`src/rtl/intr_host_agent.sv`:
```
// Host-side interrupt agent: programs the controller mode after reset, runs the
// two-stage acknowledge handshake, validates the vector, hands off to the ISR engine and returns EOI.
module intr_host_agent #(
  parameter int ACK_DELAY   = 6,
  parameter int VEC_TIMEOUT = 16
) (
  input  logic        clk,
  input  logic        rst_in,
  input  logic        mode_i,
  input  logic [23:0] prio_order_i,
  input  logic        intr_out_i,
  input  logic        bus_oe_i,
  input  logic [7:0]  bus_in,
  output logic        intr_ack_n,
  output logic [7:0]  bus_out,
  output logic        bus_out_en,
  output logic        isr_valid,
  output logic [2:0]  isr_id,
  input  logic        isr_done,
  output logic        err,
  output logic [7:0]  served_cnt
);

  localparam logic [3:0] S_CFG   = 4'd0;
  localparam logic [3:0] S_IDLE  = 4'd1;
  localparam logic [3:0] S_WAIT1 = 4'd2;
  localparam logic [3:0] S_ACK1  = 4'd3;
  localparam logic [3:0] S_VEC   = 4'd4;
  localparam logic [3:0] S_WAIT2 = 4'd5;
  localparam logic [3:0] S_ACK2  = 4'd6;
  localparam logic [3:0] S_ISR   = 4'd7;
  localparam logic [3:0] S_EOI   = 4'd8;
  localparam logic [3:0] S_GAP   = 4'd9;

  localparam logic [7:0] ACK_D8 = 8'(ACK_DELAY);
  localparam logic [7:0] VTO_D8 = 8'(VEC_TIMEOUT);

  logic [3:0]  r_state;
  logic [7:0]  r_cnt;
  logic [1:0]  r_idx;
  logic        r_mode;
  logic [23:0] r_prio;
  logic        r_ack_n;
  logic [7:0]  r_bus_out;
  logic        r_isr_valid;
  logic [2:0]  r_isr_id;
  logic        r_err;
  logic [7:0]  r_served;

  logic        w_mode;
  logic [23:0] w_prio;
  logic [7:0]  w_cfg_word;
  logic [4:0]  w_vec_hdr;
  logic [4:0]  w_eoi_hdr;

  // First CFG cycle uses the live inputs; that edge is also when they get latched.
  assign w_mode    = (r_idx == 2'd0) ? mode_i       : r_mode;
  assign w_prio    = (r_idx == 2'd0) ? prio_order_i : r_prio;
  assign w_vec_hdr = r_mode ? 5'b10011 : 5'b01011;
  assign w_eoi_hdr = r_mode ? 5'b01100 : 5'b10100;

  always_comb begin
    w_cfg_word = 8'h00;
    case (r_idx)
      2'd0:    w_cfg_word = {w_prio[23:18], 2'b10};
      2'd1:    w_cfg_word = {w_prio[17:12], 2'b10};
      2'd2:    w_cfg_word = {w_prio[11:6],  2'b10};
      default: w_cfg_word = {w_prio[5:0],   2'b10};
    endcase
  end

  always_ff @(posedge clk or posedge rst_in) begin
    if (rst_in) begin
      r_state     <= S_CFG;
      r_cnt       <= 8'd0;
      r_idx       <= 2'd0;
      r_mode      <= 1'b0;
      r_prio      <= 24'd0;
      r_ack_n     <= 1'b1;
      r_bus_out   <= 8'h00;
      r_isr_valid <= 1'b0;
      r_isr_id    <= 3'd0;
      r_err       <= 1'b0;
      r_served    <= 8'd0;
    end else begin
      r_ack_n <= 1'b1;
      case (r_state)
        S_CFG: begin
          if (r_idx == 2'd0) begin
            r_mode <= mode_i;
            r_prio <= prio_order_i;
          end
          if (bus_oe_i) r_err <= 1'b1;
          if (!w_mode) begin
            r_bus_out <= 8'h01;
            r_state   <= S_IDLE;
          end else begin
            r_bus_out <= w_cfg_word;
            r_idx     <= r_idx + 2'd1;
            if (r_idx == 2'd3) r_state <= S_IDLE;
          end
        end
        S_IDLE: if (intr_out_i) begin
          r_state <= S_WAIT1;
          r_cnt   <= ACK_D8;
        end
        S_WAIT1: if (r_cnt == 8'd1) begin
          r_state <= S_ACK1;
          r_ack_n <= 1'b0;
        end else r_cnt <= r_cnt - 8'd1;
        S_ACK1: begin
          r_state <= S_VEC;
          r_cnt   <= VTO_D8;
        end
        S_VEC: begin
          if (bus_oe_i) begin
            if (bus_in[7:3] == w_vec_hdr) begin
              r_isr_id <= bus_in[2:0];
              r_state  <= S_WAIT2;
              r_cnt    <= ACK_D8;
            end else begin
              r_err   <= 1'b1;
              r_state <= S_IDLE;
            end
          end else if (r_cnt == 8'd1) begin
            r_err   <= 1'b1;
            r_state <= S_IDLE;
          end else r_cnt <= r_cnt - 8'd1;
        end
        S_WAIT2: if (r_cnt == 8'd1) begin
          r_state <= S_ACK2;
          r_ack_n <= 1'b0;
        end else r_cnt <= r_cnt - 8'd1;
        S_ACK2: begin
          r_state     <= S_ISR;
          r_isr_valid <= 1'b1;
        end
        S_ISR: if (isr_done) begin
          r_isr_valid <= 1'b0;
          r_bus_out   <= {w_eoi_hdr, r_isr_id};
          r_ack_n     <= 1'b0;
          r_state     <= S_EOI;
        end
        S_EOI: begin
          if (bus_oe_i) r_err <= 1'b1;
          r_served <= r_served + 8'd1;
          r_cnt    <= 8'd2;
          r_state  <= S_GAP;
        end
        S_GAP: if (r_cnt == 8'd1) r_state <= S_IDLE;
               else r_cnt <= r_cnt - 8'd1;
        default: r_state <= S_IDLE;
      endcase
    end
  end

  assign intr_ack_n = r_ack_n;
  assign bus_out    = r_bus_out;
  assign bus_out_en = ~bus_oe_i;
  assign isr_valid  = r_isr_valid;
  assign isr_id     = r_isr_id;
  assign err        = r_err;
  assign served_cnt = r_served;

endmodule
```
`config.mk`:
```
export PLATFORM = ihp-sg13g2
export DESIGN_NAME = intr_host_agent
export DESIGN_NICKNAME = d
export VERILOG_FILES = /design/src/rtl/intr_host_agent.sv
export SDC_FILE = /design/constraint.sdc
export NUM_CORES = 1
export LEC_CHECK = 0
export ABC_AREA = 1
export BUFFER_PORTS_ARGS = -buffer_cell sg13g2_buf_2
export CAP_MARGIN = 15
export CORE_MARGIN = 18
export CORE_UTILIZATION = 40
export CTS_BUF_LIST = sg13g2_buf_8
export DETAILED_ROUTE_END_ITERATION = 8
export PLACE_DENSITY = 0.73
export RECOVER_POWER = 100
export SLEW_MARGIN = 20
export SYNTH_ARGS = -nofsm -noshare
export SYNTH_HDL_FRONTEND = slang
export SYNTH_SLANG_ARGS = --single-unit
```
`constraint.sdc`:
```
create_clock -name clk -period 1.5 [get_ports clk]
set_input_delay 0.15 -clock clk [delete_from_list [all_inputs] [get_ports clk]]
set_output_delay 0.15 -clock clk [all_outputs]
set_load 0.05 [all_outputs]
```
==> qor.yml, run 1 <==
hold_buffers: 0
outcome: "complete, no violations"
setup_viol: 0
wl_per_cell_um: 22.4
taps: 0
core-area_um2: 12400
clkTransAtPathRegs_ns: 0.03
netSwitchingPower_mw: 1.91
grt_pass1_wl_mm: 15.2
dieArea_um2: 22500
finalNonFillerCells: 420
tightest_slew_ns: 0.292
final_cell_mix: "nand2_1, dfrbpq_1, inv_1"
drive_gt1_share_pct: 13.3
final.fill_count: 772
timing.final.crit_share_pct: 86.6
clock.fmax_mhz: 770
syn_to_final_growth_pct: 14.4
dpl_cell_area_um2: 5800
final_antenna_net_count: 0
first_pass_iters: 4
critPathSlowestCell: "nand3_1"
postCtsSetupRepairBufs: 0
reg2regPathDepth: 8
post-route-min-period_ns: 1.30
final.setup.tns_ns: 0
drv_slew: 0
path_buf_inv: 2
crit_required_ns: 1.56
fin_ws_ns: 0.201
critical_path.most_common_cell: "nand3_1"
die_w_um: 150
path_depth: 8
min_path_cells: 3
h-tree-depth: 3
syn_nets: 376
initial_core_util_pct: 41.8
final_nets: 459
critPathMaxFanout: 6
syn_avg_cell_area_um2: 15.4
clock-sinks: 55
ios: 61
ys_seq_elements: 55
clock_skew_ns: 0.00597
layout_commonest_cell: "nand2_1"
final_util_pct: 47.9
die_y_um: 150
cap_violations: 0
port_buffers: 60
rsz0062_at_grt: "false"
ys.warnings.count: 1
viasPerCell: 5.67
pre_cts_ws_ns: 0.253
netlist_area_um2: 5200
hp-class: "input port to flip-flop"
multiInputGateArea_um2: 2220
p_int_mw: 4.00
grt_pass1_vias: 2507
gp_congestion: 0.494
dp.final_hpwl_mm: 7.59
antenna_found_initial: 0
finalHoldViolCount: 0
root_buffer: "buf_8"
cts_buffers: 9
crit_type: "flip-flop to flip-flop"
ctsResizeCount: 0
grt_usage_pct: 6.06
ys_types: 20
path_delay_family: "simple AND/OR/NAND/NOR gates"
max-vdd-ir-drop_v: 0.0158
p_clk_share_pct: 13.2
drv_fanout: 0
max_stage_delay_ns: 0.26
combPwrFrac_pct: 35.4
placed_cells: 410
via_count: 2383
syn_inst: 338
seqPwrFrac_pct: 51.4
wl_mm: 9.39
p_leak_nw: 427
cp.arrival_ns: 1.36
num_antenna_cells: 0
grt_start_max_net_pins: 9
relSlewSlack_pct: 88.4
cts_tree: "built"
startpoint_type: "flip-flop"
crit_chain: "inv_1, nor2_2, nand3_1, inv_1, nand3_1, nand3_1, nand2_1, nand2_1"
switching_share_pct: 32.3
final-seq-area_um2: 2690
cp-end-kind: "flip-flop"
row_count: 29
first_iter_violations: 133
power_density_nw_per_um2: 994
stdcell_area_um2: 5940
clk_path_buf_depth: 2
synth_ff_type: "dfrbpq_1"
seq_area_frac_synth_pct: 51.9
grt_overflow: 0
drc_errors: 0
clk_latency_ns: 0.18
## final cells by class
class / instances / share of cell area [%]
Inverter: 38 / 3.48
Clock inverter: 1 / 0.0916
Multi-Input combinational cell: 243 / 37.3
Sequential cell: 55 / 45.3
Clock buffer: 9 / 3.57
Timing Repair Buffer: 74 / 10.2
## metal layers
metal   vias up  track usage [%]  wire (um)
Metal1     1288                -          -
Metal2     1066             14.9       4850
Metal3       29             9.93       4430
Metal4        0                0        114
Metal5        -                0          0
## final timing paths
kind | start | endpoint | slack (ns)
min in group asynchronous | rst_in | r_prio[4] | 0.28
setup reg to reg | r_state[2] | r_state[2] | 0.20
hold reg to reg | served_cnt[7] | served_cnt[7] | 0.28
max in group asynchronous | rst_in | bus_out[6] | 0.73
hold / removal | prio_order_i[0] | r_prio[0] | 0.13
setup / recovery | r_state[2] | r_state[2] | 0.20
## cell usage after synthesis, types with 4 or more instances
cell type	instances	share of area, %
inv_2	4	0.56
a22oi_1	5	1.0
nand3_1	20	3.5
nor2_2	9	1.9
mux2_1	18	6.3
nor2_1	30	4.2
xnor2_1	9	2.5
nand2_1	94	13
a21oi_1	16	2.8
inv_1	34	3.6
o21ai_1	19	3.3
nor2b_1	5	0.87
nand2b_1	9	1.6
dfrbpq_1	55	52
nand2_2	5	1.0
## through the flow
step	hold slack (ns)	total power, mW
finish	0.134	5.91
detailed placement	0.273	5.21
floorplan	0.249	4.66
global route	0.123	6.28
global placement	0.269	5.16
CTS	0.125	6.00
## power groups by stage
stage / registers, mW / clock network (mW) / logic, mW
6_report: 3.03 / 0.780 / 2.09
5_1_grt: 3.08 / 0.850 / 2.35
4_1_cts: 3.04 / 0.799 / 2.16
3_5_place_dp: 3.06 / 0 / 2.15
3_3_place_gp: 3.05 / 0 / 2.12
2_1_floorplan: 3.20 / 0 / 1.47
## sequential cells by signal (all words and copies together) (netlist names)
signal / cells
bus_out: 8
r_prio: 18
served_cnt: 8
r_cnt: 8
err: 1
r_idx: 2
isr_id: 3
r_mode: 1
intr_ack_n: 1
isr_valid: 1
r_state: 4
## cells by family after synthesis
family,synth area share (%)
flops,51.9
xor+xnor,2.79
mux,6.29
buf+inv,5.03
compound gates,7.43
simple gates,26.6
## worst register-to-register path, stage by stage (launching register included)
cell,delay (ns)
dfrbpq_1,0.23
inv_1,0.11
nor2_2,0.09
nand3_1,0.15
inv_1,0.15
nand3_1,0.26
nand3_1,0.09
nand2_1,0.06
nand2_1,0.04
Power figures use the tool's default switching activity.
==> inputs of run 2 (changes only) <==
- CAP_MARGIN: 15 -> default
- CORE_MARGIN: 18 -> 20
==> qor.yml, run 2 (synthesis results as in run 1) <==
clkTransAtPathRegs_ns: 0.03  # about the same
startpoint_type: "flip-flop"
seqPwrFrac_pct: 51.2  # -0.2 points
dp.final_hpwl_mm: 7.88  # +3.8%
cp.arrival_ns: 1.37  # about the same
critPathMaxFanout: 6  # unchanged
root_buffer: "buf_8"
clk_path_buf_depth: 2  # unchanged
grt_usage_pct: 5.82  # -0.24 points
drive_gt1_share_pct: 13.9  # +0.58 points
grt_overflow: 0  # unchanged
initial_core_util_pct: 41.7  # -0.18 points
metal4WireLength_um: 168  # +47%
wl_mm: 9.72  # +3.4%
final.setup.tns_ns: 0  # unchanged
p_leak_nw: 430  # +0.75%
cap_violations: 0  # unchanged
largest_register_ff_count: 18  # unchanged
via_count: 2335  # -2.0%
r2r_start: "r_state[2]"
row_count: 29  # unchanged
syn_to_final_growth_pct: 14.3  # about the same
die_y_um: 154  # +2.7%
clock.fmax_mhz: 764  # -0.83%
die_w_um: 154  # +2.7%
clock_skew_ns: 0.00515  # -0.000815 ns
switching_share_pct: 32.3  # about the same
clock-sinks: 55  # unchanged
h-tree-depth: 3  # unchanged
ctsResizeCount: 0  # unchanged
crit_type: "flip-flop to flip-flop"
hold_start: "prio_order_i[2]"
p_int_mw: 4.01  # +0.36%
grt_pass1_wl_mm: 15.8  # +3.8%
regMostFlops: "r_prio"
relSlewSlack_pct: 88.8  # +0.40 points
p_clk_share_pct: 13.3  # about the same
hp-class: "input port to flip-flop"
post-route-min-period_ns: 1.31  # +0.0108 ns
first_pass_iters: 4  # unchanged
min_path_cells: 3  # unchanged
timing.final.crit_share_pct: 87.3  # +0.72 points
final_util_pct: 47.6  # -0.23 points
routed-wl-metal3_mm: 4.51  # +1.6%
cts_buffers: 9  # unchanged
dieArea_um2: 23700  # +5.4%
drv_fanout: 0  # unchanged
finalHoldViolCount: 0  # unchanged
postCtsSetupRepairBufs: 0  # unchanged
wl_per_cell_um: 23.3  # +4.2%
drv_slew: 0  # unchanged
combPwrFrac_pct: 35.5  # about the same
tightest_slew_ns: 0.282  # -0.0101 ns
port_buffers: 60  # unchanged
gp_congestion: 0.518  # +4.8%
max-vdd-ir-drop_v: 0.0200  # +26%
design_power_total_mw: 5.93  # +0.40%
cts_tree: "built"
layout_commonest_cell: "nand2_1"
first_iter_violations: 113  # -15%
grt_pass1_vias: 2478  # -1.2%
drc_errors: 0  # unchanged
grt_start_max_net_pins: 9  # unchanged
antenna_found_initial: 0  # unchanged
cp-end-kind: "flip-flop"
core-area_um2: 12500  # +0.42%
final_cell_mix: "nand2_1, dfrbpq_1, inv_1, buf_2"
hold_buffers: 0  # unchanged
outcome: "complete, no violations"
num_antenna_cells: 0  # unchanged
clk_latency_ns: 0.17  # about the same
final_nets: 456  # -0.65%
ios: 61  # unchanged
worstHoldEndpoint: "r_prio[2]"
ff2ff_setup_slack_ns: 0.19  # about the same
reg2regPathDepth: 10  # +2
r2r_end: "r_state[2]"
viasPerCell: 5.60  # -1.3%
setup_viol: 0  # unchanged
netSwitchingPower_mw: 1.92  # +0.48%
timing.hold.ws_ns: 0.138  # +0.00338 ns
power_density_nw_per_um2: 999  # +0.46%
taps: 0  # unchanged
rsz0062_at_grt: "false"
crit_required_ns: 1.56  # about the same
final_antenna_net_count: 0  # unchanged
metal2_length_mm: 5.04  # +4.1%
[run 2: layer usage]
layer | part of all wire, % | global-route usage (%)
Metal2 | 52 | 14.3
Metal3 | 46 | 9.57
Metal4 | 1.7 | 0
Metal5 | 0 | 0
[run 2: per-stage QoR]
stage,setup slack [ns],instances,instance area (um2)
5_1_grt,0.0860,417,5940
3_5_place_dp,0.269,407,5810
4_1_cts,0.248,417,6030
3_3_place_gp,0.269,407,5810
2_1_floorplan,0.179,338,5200
6_report,0.190,417,5940
[run 2: power by group through the flow]
stage | clock (mW) | sequential [mW] | combinational, mW
final | 0.791 | 3.04 | 2.10
after global routing | 0.848 | 3.09 | 2.36
after CTS | 0.803 | 3.05 | 2.18
after detailed placement | 0 | 3.07 | 2.16
after global placement | 0 | 3.05 | 2.12
after floorplan | 0 | 3.20 | 1.47
[run 2: worst max path at each step]
stage                from          to  slack [ns]
4_1_cts        r_state[0]  r_state[2]        0.25
3_5_place_dp   r_state[0]  r_state[1]        0.27
5_1_grt        r_state[2]  r_state[2]        0.09
3_3_place_gp   r_state[1]  r_state[1]        0.27
2_1_floorplan      rst_in  bus_out[0]        0.18
6_report       r_state[2]  r_state[2]        0.19
[run 2: critical path, stage by stage, from the launching register on]
cell	delay, ns
dfrbpq_1	0.22
nor2_1	0.18
inv_1	0.06
nor2_1	0.08
buf_1	0.14
nand2_1	0.19
nor2_1	0.09
nor2_1	0.05
nand2_2	0.07
nand2_1	0.07
nand2_1	0.04
[run 2: final cells by class]
class	count	area, um2
flip-flops and latches	55	2690
clock buffers	9	212
inverters	38	209
multi-input cells	243	2220
repair buffers	71	601
fillers	775	6530
clock inverters	1	5.44
==> inputs of run 3 (changes only) <==
- GPL_TIMING_DRIVEN: default -> 0
==> qor.yml, run 3 (synthesis results as in run 1) <==
clk_path_buf_depth: 2  # unchanged
initial_core_util_pct: 41.7  # unchanged
design_power_total_mw: 5.91  # -0.27%
die_y_um: 154  # unchanged
finalNonFillerCells: 420  # +0.72%
antenna_found_initial: 0  # unchanged
wl_per_cell_um: 23.6  # +1.1%
drv_fanout: 0  # unchanged
first_iter_violations: 133  # +18%
reg2regPathDepth: 8  # -2
layout_commonest_cell: "nand2_1"
drive_gt1_share_pct: 13.8  # -0.099 points
grt_usage_pct: 5.79  # -0.034 points
clkTransAtPathRegs_ns: 0.03  # about the same
drv_slew: 0  # unchanged
row_count: 29  # unchanged
hp-class: "input port to flip-flop"
relSlewSlack_pct: 87.6  # -1.2 points
rsz0062_at_grt: "false"
taps: 0  # unchanged
largest_register_ff_count: 18  # unchanged
cp-end-kind: "flip-flop"
ios: 61  # unchanged
tightest_slew_ns: 0.312  # +0.0300 ns
max-vdd-ir-drop_v: 0.0109  # -46%
cp.arrival_ns: 1.41  # +0.04 ns
final_antenna_net_count: 0  # unchanged
grt_start_max_net_pins: 9  # unchanged
h-tree-depth: 3  # unchanged
grt_pass1_vias: 2477  # -0.040%
viasPerCell: 5.71  # +2.0%
syn_to_final_growth_pct: 14.4
final-seq-area_um2: 2690  # unchanged
crit_required_ns: 1.55  # about the same
cap_violations: 0  # unchanged
p_leak_nw: 432  # +0.49%
port_buffers: 60  # unchanged
critPathMaxFanout: 8  # +2
first_pass_iters: 4  # unchanged
setup_viol: 0  # unchanged
placed_cells: 410  # +0.74%
regMostFlops: "r_prio"
grt_pass1_wl_mm: 15.5  # -2.0%
wl_mm: 9.90  # +1.8%
via_count: 2398  # +2.7%
die_w_um: 154  # unchanged
drc_errors: 0  # unchanged
finalHoldViolCount: 0  # unchanged
timing.final.crit_share_pct: 90.6  # +3.3 points
cts_tree: "built"
final_cell_mix: "nand2_1, dfrbpq_1, buf_2"
final_nets: 459  # +0.66%
clock_skew_ns: 0.00510  # -0.0000586 ns
clock-sinks: 55  # unchanged
core-area_um2: 12500  # unchanged
final_util_pct: 47.7  # +0.058 points
multiInputGateArea_um2: 2220  # unchanged
crit_type: "flip-flop to flip-flop"
dieArea_um2: 23700  # unchanged
postCtsSetupRepairBufs: 0  # unchanged
startpoint_type: "flip-flop"
clk_latency_ns: 0.17  # about the same
num_antenna_cells: 0  # unchanged
final.fill_count: 767  # -1.0%
dp.final_hpwl_mm: 7.95  # +0.87%
min_path_cells: 3  # unchanged
power_density_nw_per_um2: 995  # -0.39%
gp_congestion: 0.516  # -0.37%
root_buffer: "buf_8"
outcome: "complete, no violations"
clock.fmax_mhz: 736  # -3.6%
grt_overflow: 0  # unchanged
cts_buffers: 9  # unchanged
post-route-min-period_ns: 1.36  # +0.0490 ns
## run 3: worst max-delay path: stages, from the launching register on
cell and delay (ns):
dfrbpq_1 0.22, nor2_1 0.16, inv_1 0.08, nor2_2 0.14
inv_2 0.07, nor2_2 0.09, buf_1 0.13, buf_2 0.17
mux2_1 0.18
## run 3: metal layers
| metal | up-vias | GRT usage, % | routed length, um |
|---|---|---|---|
| Metal1 | 1289 | - | - |
| Metal4 | 0 | 0 | 127 |
| Metal2 | 1077 | 14.0 | 5170 |
| Metal5 | - | 0 | 0 |
| Metal3 | 32 | 9.68 | 4600 |
## run 3: cell type report
type | instances | share of cell area, %
flip-flops and latches | 55 | 45.3
multi-input cells | 243 | 37.3
repair buffers | 72 | 9.98
clock buffers | 9 | 3.57
inverters | 38 | 3.51
plain buffers | 2 | 0.244
clock inverters | 1 | 0.0915
## run 3: final timing paths
check,slack [ns],endpoint,from
worst max-delay path,0.14,r_prio[16],r_state[2]
worst min-delay path,0.14,r_prio[2],prio_order_i[2]
worst max register to register,0.14,r_prio[16],r_state[2]
worst min register to register,0.28,served_cnt[7],served_cnt[7]
max in group asynchronous,0.41,r_prio[10],rst_in
min in group asynchronous,0.33,r_cnt[7],rst_in
## run 3: timing repair
action,CTS,global route
gates resized for setup,0,2
hold buffers,0,0
setup endpoints to repair,0,14
## run 3: power by group
part           internal (mW)  switching [mW]
Combinational          0.768            1.31
Sequential              2.79           0.246
Clock                  0.444           0.352
Total                   4.00            1.91
## run 3: metrics by stage
step	setup slack, ns	cell area (um2)	TNS, ns	hold slack, ns
after floorplan	0.179	5200	0	0.249
after global placement	-0.224	5740	-11.76	0.269
after detailed placement	0.0411	5830	0	0.277
after CTS	0.0143	6050	0	0.132
after global routing	0.0134	5950	0	0.133
final	0.141	5950	0	0.145
